**src/rtl/alu_pkg.sv**
```systemverilog
// rtl/alu_pkg.sv - shared opcodes and FSM state type for the 8-bit ALU execution unit
package alu_pkg;

  // Operation encodings, shared with the control unit
  localparam logic [1:0] OP_ADD = 2'b00;
  localparam logic [1:0] OP_SUB = 2'b01;
  localparam logic [1:0] OP_MUL = 2'b10;
  localparam logic [1:0] OP_DIV = 2'b11;

  typedef enum logic [1:0] {
    ST_IDLE = 2'b00,
    ST_RUN  = 2'b01,
    ST_DONE = 2'b10
  } alu_state_e;

endpackage

```
**src/rtl/alu_muldiv_core.sv**
```systemverilog
// rtl/alu_muldiv_core.sv - iterative shift-add multiplier / restoring divider sharing one adder
import alu_pkg::*;

module alu_muldiv_core #(
  parameter int WIDTH = 8
) (
  input  logic             clk,
  input  logic             reset,
  input  logic             start,
  input  logic [1:0]       op,
  input  logic [WIDTH-1:0] a,
  input  logic [WIDTH-1:0] b,
  output logic             finish,
  output logic [WIDTH-1:0] res_hi,
  output logic [WIDTH-1:0] res_lo
);

  localparam int CW = $clog2(WIDTH + 1);

  // hi holds the product high half (MUL) or remainder (DIV);
  // lo holds the multiplier being shifted out (MUL) or dividend/quotient (DIV)
  logic [WIDTH-1:0] hi_q, hi_d;
  logic [WIDTH-1:0] lo_q, lo_d;
  logic [WIDTH-1:0] opnd_q, opnd_d;
  logic [CW-1:0]    cnt_q, cnt_d;
  logic             op_div_q, op_div_d;

  logic [WIDTH:0]   step_x;
  logic [WIDTH:0]   step_y;
  logic [WIDTH+1:0] step_r;
  logic [WIDTH-1:0] hi_step;
  logic [WIDTH-1:0] lo_step;

  // One iteration step: a single W+2 bit adder that adds for MUL and subtracts for DIV
  always_comb begin
    step_x  = '0;
    step_y  = '0;
    step_r  = '0;
    hi_step = hi_q;
    lo_step = lo_q;
    if (op_div_q) begin
      // Partial remainder is shifted left by one and brought to W+1 bits
      step_x = {hi_q, lo_q[WIDTH-1]};
      step_y = {1'b0, opnd_q};
      step_r = {1'b0, step_x} - {1'b0, step_y};
      if (step_r[WIDTH+1]) begin
        hi_step = step_x[WIDTH-1:0];
        lo_step = {lo_q[WIDTH-2:0], 1'b0};
      end else begin
        hi_step = step_r[WIDTH-1:0];
        lo_step = {lo_q[WIDTH-2:0], 1'b1};
      end
    end else begin
      step_x  = {1'b0, hi_q};
      step_y  = lo_q[0] ? {1'b0, opnd_q} : '0;
      step_r  = {1'b0, step_x} + {1'b0, step_y};
      hi_step = step_r[WIDTH:1];
      lo_step = {step_r[0], lo_q[WIDTH-1:1]};
    end
  end

  // Load operands on start, otherwise iterate while the counter is non-zero
  always_comb begin
    hi_d     = hi_q;
    lo_d     = lo_q;
    opnd_d   = opnd_q;
    cnt_d    = cnt_q;
    op_div_d = op_div_q;
    if (start) begin
      op_div_d = (op == OP_DIV);
      hi_d     = '0;
      lo_d     = (op == OP_DIV) ? a : b;
      opnd_d   = (op == OP_DIV) ? b : a;
      cnt_d    = CW'(WIDTH);
    end else if (cnt_q != '0) begin
      hi_d  = hi_step;
      lo_d  = lo_step;
      cnt_d = cnt_q - CW'(1);
    end
  end

  // Iteration state registers
  always_ff @(posedge clk or posedge reset) begin
    if (reset) begin
      hi_q     <= '0;
      lo_q     <= '0;
      opnd_q   <= '0;
      cnt_q    <= '0;
      op_div_q <= 1'b0;
    end else begin
      hi_q     <= hi_d;
      lo_q     <= lo_d;
      opnd_q   <= opnd_d;
      cnt_q    <= cnt_d;
      op_div_q <= op_div_d;
    end
  end

  // The step outputs are the final result on the last iteration edge
  assign finish = (cnt_q == CW'(1));
  assign res_hi = hi_step;
  assign res_lo = lo_step;

endmodule

```
**src/rtl/alu_exec_unit.sv**
```systemverilog
// rtl/alu_exec_unit.sv - ALU execution unit: FSM, single-cycle ADD/SUB, result registers
import alu_pkg::*;

module alu_exec_unit #(
  parameter int WIDTH = 8
) (
  input  logic             clk,
  input  logic             reset,
  input  logic             load_alu,
  input  logic [1:0]       alu_op,
  input  logic [WIDTH-1:0] a,
  input  logic [WIDTH-1:0] b,
  output logic [WIDTH-1:0] result_lo,
  output logic [WIDTH-1:0] result_hi,
  output logic             carry,
  output logic             div_by_zero,
  output logic             busy,
  output logic             done
);

  alu_state_e       state_q, state_d;
  logic [WIDTH-1:0] result_lo_q, result_lo_d;
  logic [WIDTH-1:0] result_hi_q, result_hi_d;
  logic             carry_q, carry_d;
  logic             div_by_zero_q, div_by_zero_d;

  logic             accept;
  logic             core_start;
  logic             core_finish;
  logic [WIDTH-1:0] core_hi;
  logic [WIDTH-1:0] core_lo;
  logic [WIDTH:0]   add_r;
  logic [WIDTH:0]   sub_r;

  // DONE accepts like IDLE so commands can run back-to-back
  assign accept     = load_alu && (state_q != ST_RUN);
  assign core_start = accept && ((alu_op == OP_MUL) || ((alu_op == OP_DIV) && (b != '0)));
  assign add_r      = {1'b0, a} + {1'b0, b};
  assign sub_r      = {1'b0, a} - {1'b0, b};

  alu_muldiv_core #(.WIDTH(WIDTH)) u_core (
    .clk    (clk),
    .reset  (reset),
    .start  (core_start),
    .op     (alu_op),
    .a      (a),
    .b      (b),
    .finish (core_finish),
    .res_hi (core_hi),
    .res_lo (core_lo)
  );

  // Next-state and result update; results only move on a completion edge
  always_comb begin
    state_d       = state_q;
    result_lo_d   = result_lo_q;
    result_hi_d   = result_hi_q;
    carry_d       = carry_q;
    div_by_zero_d = div_by_zero_q;
    case (state_q)
      ST_RUN: begin
        if (core_finish) begin
          state_d       = ST_DONE;
          result_lo_d   = core_lo;
          result_hi_d   = core_hi;
          carry_d       = 1'b0;
          div_by_zero_d = 1'b0;
        end
      end
      default: begin
        state_d = ST_IDLE;
        if (accept) begin
          case (alu_op)
            OP_ADD: begin
              state_d       = ST_DONE;
              result_lo_d   = add_r[WIDTH-1:0];
              result_hi_d   = '0;
              carry_d       = add_r[WIDTH];
              div_by_zero_d = 1'b0;
            end
            OP_SUB: begin
              state_d       = ST_DONE;
              result_lo_d   = sub_r[WIDTH-1:0];
              result_hi_d   = '0;
              carry_d       = sub_r[WIDTH];
              div_by_zero_d = 1'b0;
            end
            OP_MUL: begin
              state_d = ST_RUN;
            end
            default: begin
              if (b == '0) begin
                state_d       = ST_DONE;
                result_lo_d   = '1;
                result_hi_d   = a;
                carry_d       = 1'b0;
                div_by_zero_d = 1'b1;
              end else begin
                state_d = ST_RUN;
              end
            end
          endcase
        end
      end
    endcase
  end

  // State and output registers
  always_ff @(posedge clk or posedge reset) begin
    if (reset) begin
      state_q       <= ST_IDLE;
      result_lo_q   <= '0;
      result_hi_q   <= '0;
      carry_q       <= 1'b0;
      div_by_zero_q <= 1'b0;
    end else begin
      state_q       <= state_d;
      result_lo_q   <= result_lo_d;
      result_hi_q   <= result_hi_d;
      carry_q       <= carry_d;
      div_by_zero_q <= div_by_zero_d;
    end
  end

  assign result_lo   = result_lo_q;
  assign result_hi   = result_hi_q;
  assign carry       = carry_q;
  assign div_by_zero = div_by_zero_q;
  assign busy        = (state_q == ST_RUN);
  assign done        = (state_q == ST_DONE);

endmodule

```
**config.mk**
```make
export PLATFORM = ihp-sg13g2
export DESIGN_NAME = alu_exec_unit
export DESIGN_NICKNAME = d
export VERILOG_FILES = /design/src/rtl/alu_pkg.sv /design/src/rtl/alu_muldiv_core.sv /design/src/rtl/alu_exec_unit.sv
export SDC_FILE = /design/constraint.sdc
export NUM_CORES = 1
export LEC_CHECK = 0
export BUFFER_PORTS_ARGS = -buffer_cell sg13g2_buf_2
export CAP_MARGIN = 20
export CELL_PAD_IN_SITES_DETAIL_PLACEMENT = 1
export CELL_PAD_IN_SITES_GLOBAL_PLACEMENT = 2
export CORE_ASPECT_RATIO = 0.8
export CORE_MARGIN = 25
export CORE_UTILIZATION = 39
export DETAILED_ROUTE_END_ITERATION = 6
export PLACE_DENSITY_LB_ADDON = 0.1
export SYNTH_ARGS = -nofsm -noshare
export SYNTH_HDL_FRONTEND = slang
export SYNTH_SLANG_ARGS = --single-unit
export TNS_END_PERCENT = 50
```
**constraint.sdc**
```tcl
create_clock -name clk -period 1.7 [get_ports clk]
set_input_delay 0.17 -clock clk [delete_from_list [all_inputs] [get_ports clk]]
set_output_delay 0.17 -clock clk [all_outputs]
set_load 0.05 [all_outputs]
```
; ---- Word level (Yosys, flattened, before mapping)
; Index checks and enable logic that the tools add are counted.
; Widths: inputs -> output; s select.
[totals]
regBits = 49
in_bits = 21
out_inout_bits = 20
[classes]
addsub = 5
n_reduce_logical = 15
n_eq_ne = 9
mux = 37
[ops]
columns = op, count
row1 = $mux 8, 18
row2 = $pmux 8 s3, 1
row3 = $pmux 8 s2, 1
row4 = $sub 9x8->10, 1
row5 = $add 8x8->9, 1
row6 = $add 8x9->9, 1
row7 = $sub 8x8->9, 1
row8 = $logic_not 8->1, 1
row9 = $mux 1, 8
row10 = $mux 2, 4
row11 = $mux 4, 2
row12 = $reduce_and 4->1, 2
row13 = $reduce_bool 4->1, 2
row14 = $reduce_bool 8->1, 1
row15 = $eq 2x2->1 const B, 3
row16 = $eq 2x1->1 const B, 2
row17 = $eq 4x1->1 const B, 1
row18 = $ne 2x1->1 const B, 2
row19 = $pmux 2 s2, 1
row20 = $reduce_bool 2->1, 2
row21 = $sub 4x1->4 const B, 1
row22 = $logic_and 1x1->1, 3
row23 = $pmux 1 s3, 1
row24 = $reduce_bool 3->1, 1
row25 = 5 further kinds, 5

; ---- Logic depth before layout (Yosys ltp)
; Gate-level depths: netlist (run 1).
[logic_depth]
depth_word = 5
mapped_depth = 13

; ---- Cells and area by module
; From an unflattened synthesis (run 1), not the netlist that was laid out.
[hier_totals]
cells_unflattened = 565
hier_area_um2 = 7498.3
[modules_own_cells]
columns = mod, seq_area_each_um2, cells_per_inst, n_inst, area_per_inst_um2
row1 = alu_muldiv_core, 1420.7, 314, 1, 4289.2
row2 = alu_exec_unit, 979.8, 251, 1, 3209.1

; ---- Worst setup path before layout (run 1)
; No wires, ideal clock.
[synth_timing]
path_type = reg2reg
start = register u_core.opnd_q[1]
end = register result_hi_q[4] (netlist: result_hi[4])
required_time_ns = 1.581
synth_period_minus_slack_ns = 1.536
stages_incl_launch_ff = 12
arrival_time_ns = 1.417
setup_time_ns = 0.119
slack_ns = 0.164
path_buffers = 2
cell_sequence = dfrbpq_1 -> buf_16 -> nand2b_2 -> o21ai_1 -> nor4_1 -> nor4_2 -> a21o_2 -> buf_8 -> nand3_1 -> xnor2_1 -> mux2_1 -> a21o_1
[synth_via]
elab_chain_len = 5
elab_cells_between_ends = 7
classes_between = add/sub: 2 / mux: 5
[synth_lines]
columns = item, line
row1 = from (decl), alu_muldiv_core.sv:24  ; logic [WIDTH-1:0] opnd_q, opnd_d;
row2 = from (signal assigned), alu_muldiv_core.sv:93  ; opnd_q <= opnd_d;
row3 = $mux 8 / $sub 9x8->10 (equally long branches), "alu_muldiv_core.sv:55, alu_muldiv_core.sv:45"
row4 = $add 8x9->9 / $mux 8 (equally long branches), "alu_muldiv_core.sv:56, alu_muldiv_core.sv:46"
row5 = $mux 8 (*), alu_muldiv_core.sv:41  ; if (op_div_q) begin
row6 = $mux 8 (*), alu_exec_unit.sv:62  ; if (core_finish) begin
row7 = $mux 8 (*), alu_exec_unit.sv:60  ; case (state_q)
row8 = to (signal assigned), alu_exec_unit.sv:119  ; result_hi_q <= result_hi_d;
row9 = to (decl), alu_exec_unit.sv:23  ; logic [WIDTH-1:0] result_hi_q, result_hi_d;
; Mark *: on every way between the ends. The rest lies on a longest branch, timed or not. The select of a mux whose other input is x is not followed.
; A chain may end at the register's enable or synchronous reset.

; ---- Worst setup path after layout (run 1)
[layout_timing]
start = register u_core.opnd_q[1]
end = register u_core.hi_q[0]
[layout_via]
elab_chain_len = 5
elab_cells_between_ends = 7
classes_between = add/sub: 2 / mux: 5
[layout_lines]
columns = item, line
row1 = $mux 8 / $sub 9x8->10 (equally long branches), "alu_muldiv_core.sv:55, alu_muldiv_core.sv:45"
row2 = $add 8x9->9 / $mux 8 (equally long branches), "alu_muldiv_core.sv:56, alu_muldiv_core.sv:46"
row3 = $mux 8 (*), alu_muldiv_core.sv:41
row4 = $mux 8 (*), alu_muldiv_core.sv:75  ; end else if (cnt_q != '0) begin
row5 = $mux 8 (*), alu_muldiv_core.sv:69  ; if (start) begin
row6 = to (signal assigned), alu_muldiv_core.sv:91  ; hi_q <= hi_d;
row7 = to (decl), alu_muldiv_core.sv:22  ; logic [WIDTH-1:0] hi_q, hi_d;
; Marks and branches as above.

==> out/results.tsv, run 1 <==
metric	value	unit
place_congestion	0.4920	
skew	0.004315	ns
syn_avg_cell_area	13.13	sq um
period_minus_slack	1.682	ns
coreArea	18810	sq um
drtIter0Drc	232	
dr_wl_metal3	10.45	mm
finalWorstSetupSlack	0.01841	ns
fin_nets	717	
p_leak	594.2	nW
grt_pass1_wl	31.82	mm
numPortBuffers	40	
p_total	7.500	mW
num_vias	4315	
rsz0062_at_grt	yes	
crit_path_end_kind	flop	
die_x	206.3	microns
drtPass1Iterations	4	
r2r-end	u_core.hi_q[0]	
dr_wl_metal4	240	microns
hold_viol	0	
h-tree-depth	3	
grt_max_degree	9	
critical_path_class	reg2reg	
netlist_area	7626	sq um
worst_pin_slew	0.2931	ns
ys_types	36	
routed_wirelength	20.37	mm
timing.fmax	0.5947	GHz
die_y	175.1	microns
antenna_found_initial	0	
min_to	div_by_zero	
final-max-slew-violation-count	0	
status	completed	
grt_pass1_vias	4653	
crit_chain	buf_1 -> nor2b_1 -> nor3_2 -> buf_8 -> nor4_2 -> nor4_2 -> a21o_2 -> buf_8 -> nand3_1 -> xor2_1 -> a21o_1 -> a21oi_1	
power_density	846.7	nW/um^2
mostFrequentLayoutCell	buf_1	
slowest_stage	dfrbpq_2	
synth_flop_cell	dfrbpq_1	
cts_root_buf	buf_8	
synth-compound-area-share	21.34	%
gr-total-overflow	0	
synth_comb_area_leader	simple AND/OR/NAND/NOR gates	
fanout_violations	0	
final_antenna_net_count	0	
wl_metal2	9.676	mm
cap_violations	0	
critPathLaunchType	flop	
place_ws	-0.1755	ns
grt_usage	7.621	%
cts_tree	done	
r2r_cells	12	
nWellTaps	0	
cts.sink_count	49	
ys_warn_count	1	
rrSetupSlack	0.02	ns
place_area	8286	sq um
path_depth	12	
min_path_cells	3	
drive_gt1_share	15.26	%
fillers	1399	
clk_path_buf_depth	2	
hold_ws	0.2504	ns
fin_crit_sh	98.92	%
synthXorXnorAreaFrac	7.233	%
worstReg2RegStart	u_core.opnd_q[1]	
synth.mux.area_fraction	4.045	%
slew_headroom	88.31	%
finalSetupViolations	0	
final_cell_mix	buf_1 (87), nand2_1 (79), o21ai_1 (61), buf_2 (60), a21oi_1 (49)	
n_antenna_cell	0	
clk_latency	0.18	ns
synth_nets	602	
path_clk_slew	0.03	ns
hpwl	16.62	mm
drc	0	
cp_top_family	simple AND/OR/NAND/NOR gates	
hp-start	load_alu	
ctsHoldBuffers	0	
slowest_delay	0.20	ns
cp.required	1.75	ns
initial_utilization	40.54	%
syn_inst	581	
design_area	8858	sq um
cp_max_fo	6	
ys_ff_latch	49	
viasPerCell	6.155	
synthSimpleGateAreaFrac	27.32	%
multi_input_area	4647	sq um
routedWlPerCell	29.06	microns
crit_buf_inv	3	
cts_inserted_buffers	9	
rows	32	
crit_arrival	1.74	ns
peakVddDrop	19940	uV
hold_path_class	in2reg	
areaGrowthSynthToFinish	16.16	%
ys_seq_area_share	31.48	%
area.sequential	2410	sq um
die_area	36120	sq um
pin_count	41	
==> synth_stat cells (15+ instances only) <==
cell	n	area (sq um)
nand2_1	79	573.4
o21ai_1	61	553.4
a21oi_1	52	471.7
dfrbpq_1	49	2400
nor2_1	49	355.6
buf_1	33	239.5
xnor2_1	26	377.4
inv_1	21	114.3
nand3_1	21	190.5
a21o_1	18	228.6
a221oi_1	18	261.3
and2_1	17	154.2
mux2_1	17	308.4
buf_2	15	136.1
==> kinds of logic (layout without fill, tap and decap cells) <==
logic type                count (synthesis)  after routing
xor gates and xnor gates                 38             38
DFF                                      49             49
muxes                                    17             17
buffers and inverters                    78            198
AOI/OAI and AO/OA                       159            159
and+or+nand+nor                         240            240
==> cell type report <==
| class | count | area share [%] |
|---|---|---|
| inverter | 23 | 1.454 |
| multi-input combinational | 454 | 52.46 |
| sequential | 49 | 27.20 |
| clock inverter | 7 | 0.4302 |
| clock buffer | 9 | 2.397 |
| timing repair buffer | 159 | 16.06 |
==> report_power, final <==
group | total (mW) | switching (mW) | internal (mW)
sequential | 2.66 | 0.329 | 2.33
combinational | 4.13 | 2.41 | 1.71
clock | 0.715 | 0.312 | 0.402
total | 7.50 | 3.05 | 4.44
==> per-stage QoR <==
stage	TNS (ns)	std cells	util, %
6_report	0	701	47.09
5_1_grt	-1.015	701	47.09
4_1_cts	-0.01065	681	45.70
3_5_place_dp	-2.558	661	44.05
3_3_place_gp	-1.548	661	44.05
2_1_floorplan	0	581	-
==> layer usage <==
layer	part of all wire [%]	up-vias	global-route usage, %
Metal4	1.2	0	0
Metal3	51	52	14.32
Metal2	48	2002	16.28
Metal1	-	2261	-
Metal5	0	-	0
==> worst max path at each step <==
stage,start,to,slack [ns]
after floorplan,u_core.opnd_q[1],result_hi[4],0.16
after global placement,alu_op[0],result_lo[2],-0.16
after detailed placement,alu_op[0],result_lo[2],-0.18
after CTS,u_core.opnd_q[2],result_lo[0],-0.01
after global routing,u_core.opnd_q[1],result_hi[3],-0.12
final,u_core.opnd_q[1],u_core.hi_q[0],0.02
==> flip-flops by register name, summed over array words and instances (netlist names) <==
register,flops
u_core.op_div_q,1
u_core.opnd_q,8
state_q,2
result_hi,8
result_lo,8
carry,1
u_core.hi_q,8
u_core.lo_q,8
div_by_zero,1
u_core.cnt_q,4
==> worst reg2reg max path, delay by kind of cell, from the launching register on <==
family | cells | stage delay (ns)
xor+xnor | 1 | 0.13
flops | 1 | 0.20
buf+inv | 3 | 0.29
compound gates | 3 | 0.40
simple gates | 5 | 0.53
==> timing repair <==
action,in CTS,in global routing
pin swaps,5,18
setup buffers,4,20
resized for setup,5,17
endpoints found under the hold margin,0,0
setup endpoints to repair,11,33
Power figures use the tool's default switching activity.
==> run 2: changes to the inputs <==
clock period = 1.76 ns   (was 1.7 ns; I/O delays follow)
==> run 2 against run 1 <==
- power is 6.8% lower
- largest cell class unchanged
- first-iteration DRC count is 22% lower
- critical path type unchanged
- design area is 4.0% lower
==> out/results.tsv, run 2 (synthesis results as in run 1) <==
metric	value	unit	change
fanout_violations	0		unchanged
grt_pass1_vias	4666		was 4653
place_area	8109	sq um	was 8286 sq um
design_area	8508	sq um	was 8858 sq um
routed_wirelength	20.31	mm	was 20.37 mm
die_y	175.1	microns	unchanged
drive_gt1_share	12.78	%	was 15.26%
gr-total-overflow	0		unchanged
fin_nets	689		was 717
nWellTaps	0		unchanged
die_x	206.3	microns	unchanged
ctsHoldBuffers	0		unchanged
place_congestion	0.4836		was 0.4920
status	completed		unchanged
crit_path_end_kind	flop		unchanged
mostFrequentLayoutCell	nand2_1		was buf_1
die_area	36120	sq um	unchanged
path_clk_slew	0.03	ns	about the same
cts_tree	done		unchanged
hpwl	16.46	mm	was 16.62 mm
areaGrowthSynthToFinish	11.56	%	was 16.16%
critical_path_class	reg2reg		unchanged
numPortBuffers	40		unchanged
crit_arrival	1.75	ns	was 1.74 ns
rrSetupSlack	0.06	ns	was 0.02 ns
cts.sink_count	49		unchanged
final_antenna_net_count	0		unchanged
routedWlPerCell	30.18	microns	was 29.06 microns
period_minus_slack	1.702	ns	was 1.682 ns
worst_pin_slew	0.3766	ns	was 0.2931 ns
drc	0		unchanged
viasPerCell	6.363		was 6.155
cp.required	1.81	ns	was 1.75 ns
grt_pass1_wl	31.49	mm	was 31.82 mm
clk_latency	0.18	ns	about the same
initial_utilization	40.54	%	unchanged
setup_tns	0	ns	unchanged
grt_usage	7.586	%	was 7.621%
cts_root_buf	buf_8		unchanged
final-max-slew-violation-count	0		unchanged
cts_inserted_buffers	9		unchanged
grt_max_degree	9		unchanged
timing.fmax	0.5875	GHz	was 0.5947 GHz
antenna_found_initial	0		unchanged
critPathLaunchType	flop		unchanged
drtIter0Drc	180		was 232
drtPass1Iterations	4		unchanged
n_antenna_cell	0		unchanged
fin_crit_sh	96.71	%	was 98.92%
pin_count	41		unchanged
clk_path_buf_depth	2		unchanged
hold_ws	0.2635	ns	was 0.2504 ns
rsz0062_at_grt	yes		unchanged
p_leak	615.8	nW	was 594.2 nW
final_cell_mix	nand2_1 (79), buf_1 (78), o21ai_1 (61), a21oi_1 (51), nor2_1 (49)		was buf_1 (87), nand2_1 (79), o21ai_1 (61), buf_2 (60), a21oi_1 (49)
hold_viol	0		unchanged
coreArea	18810	sq um	unchanged
power_density	821.9	nW/um^2	was 846.7 nW/um^2
r2r_cells	10		was 12
rows	32		unchanged
skew	0.004037	ns	was 0.004315 ns
h-tree-depth	3		unchanged
num_vias	4282		was 4315
hold_path_class	in2reg		unchanged
peakVddDrop	15010	uV	was 19940 uV
cap_violations	0		unchanged
cp_max_fo	6		unchanged
min_path_cells	3		unchanged
finalSetupViolations	0		unchanged
slew_headroom	84.98	%	was 88.31%
## run 2: changes by cell type in the layout (fill, tap and decap cells not counted), sizes merged
| cell | change |
|---|---|
| buf | -28 |
## run 2: repair_timing
item,4_1_cts,5_1_grt
setup endpoints to repair,0,16
endpoints found under the hold margin,0,0
setup buffers,0,12
gates resized for setup,0,13
## run 2: power by group
part,switching (mW),internal (mW),total (mW)
sequential,0.322,2.26,2.58
clock,0.317,0.389,0.706
combinational,2.24,1.47,3.70
## run 2: area by class of cell
cell class | instances | area [sq um]
Sequential cell | 49 | 2419
Timing Repair Buffer | 131 | 1112
Clock buffer | 9 | 212.3
Multi-Input combinational cell | 454 | 4598
Fill cell | 1409 | 10300
Inverter | 23 | 128.8
Clock inverter | 7 | 38.10
## run 2: final timing paths
| check | startpoint | to |
|---|---|---|
| max reg2reg | u_core.opnd_q[1] | u_core.hi_q[6] |
| max | u_core.opnd_q[1] | u_core.hi_q[6] |
| min | load_alu | div_by_zero |
| max in group asynchronous | reset | u_core.hi_q[2] |
| min in group asynchronous | reset | result_lo[1] |
| min reg2reg | result_lo[1] | result_lo[1] |
## run 2: through the flow
stage / power [mW] / utilization, % / cells / setup slack (ns)
2_1_floorplan: 5.208 / - / 581 / 0.2239
3_3_place_gp: 6.058 / 43.10 / 645 / 0.1046
3_5_place_dp: 6.106 / 43.10 / 645 / 0.02008
4_1_cts: 6.839 / 44.43 / 661 / 0.01369
5_1_grt: 7.490 / 45.23 / 673 / -0.06733
6_report: 6.992 / 45.23 / 673 / 0.05793
## run 2: metal layers
layer / part of all wire (%) / wire [microns] / up-vias / track usage, %
Metal1: - / - / 2214 / -
Metal3: 51 / 10310 / 53 / 14.08
Metal5: 0.015 / 3 / - / 0
Metal2: 48 / 9712 / 2013 / 16.34
Metal4: 1.4 / 287 / 2 / 0.08493
## run 2: worst max-delay path, cell delays in order (launching register included)
cell      delay, ns
dfrbpq_2       0.20
a22oi_1        0.11
o21ai_1        0.23
a221oi_1       0.17
buf_1          0.11
or4_1          0.17
a21oi_1        0.10
a221oi_1       0.10
mux2_1         0.13
a221oi_1       0.15
a21oi_1        0.11
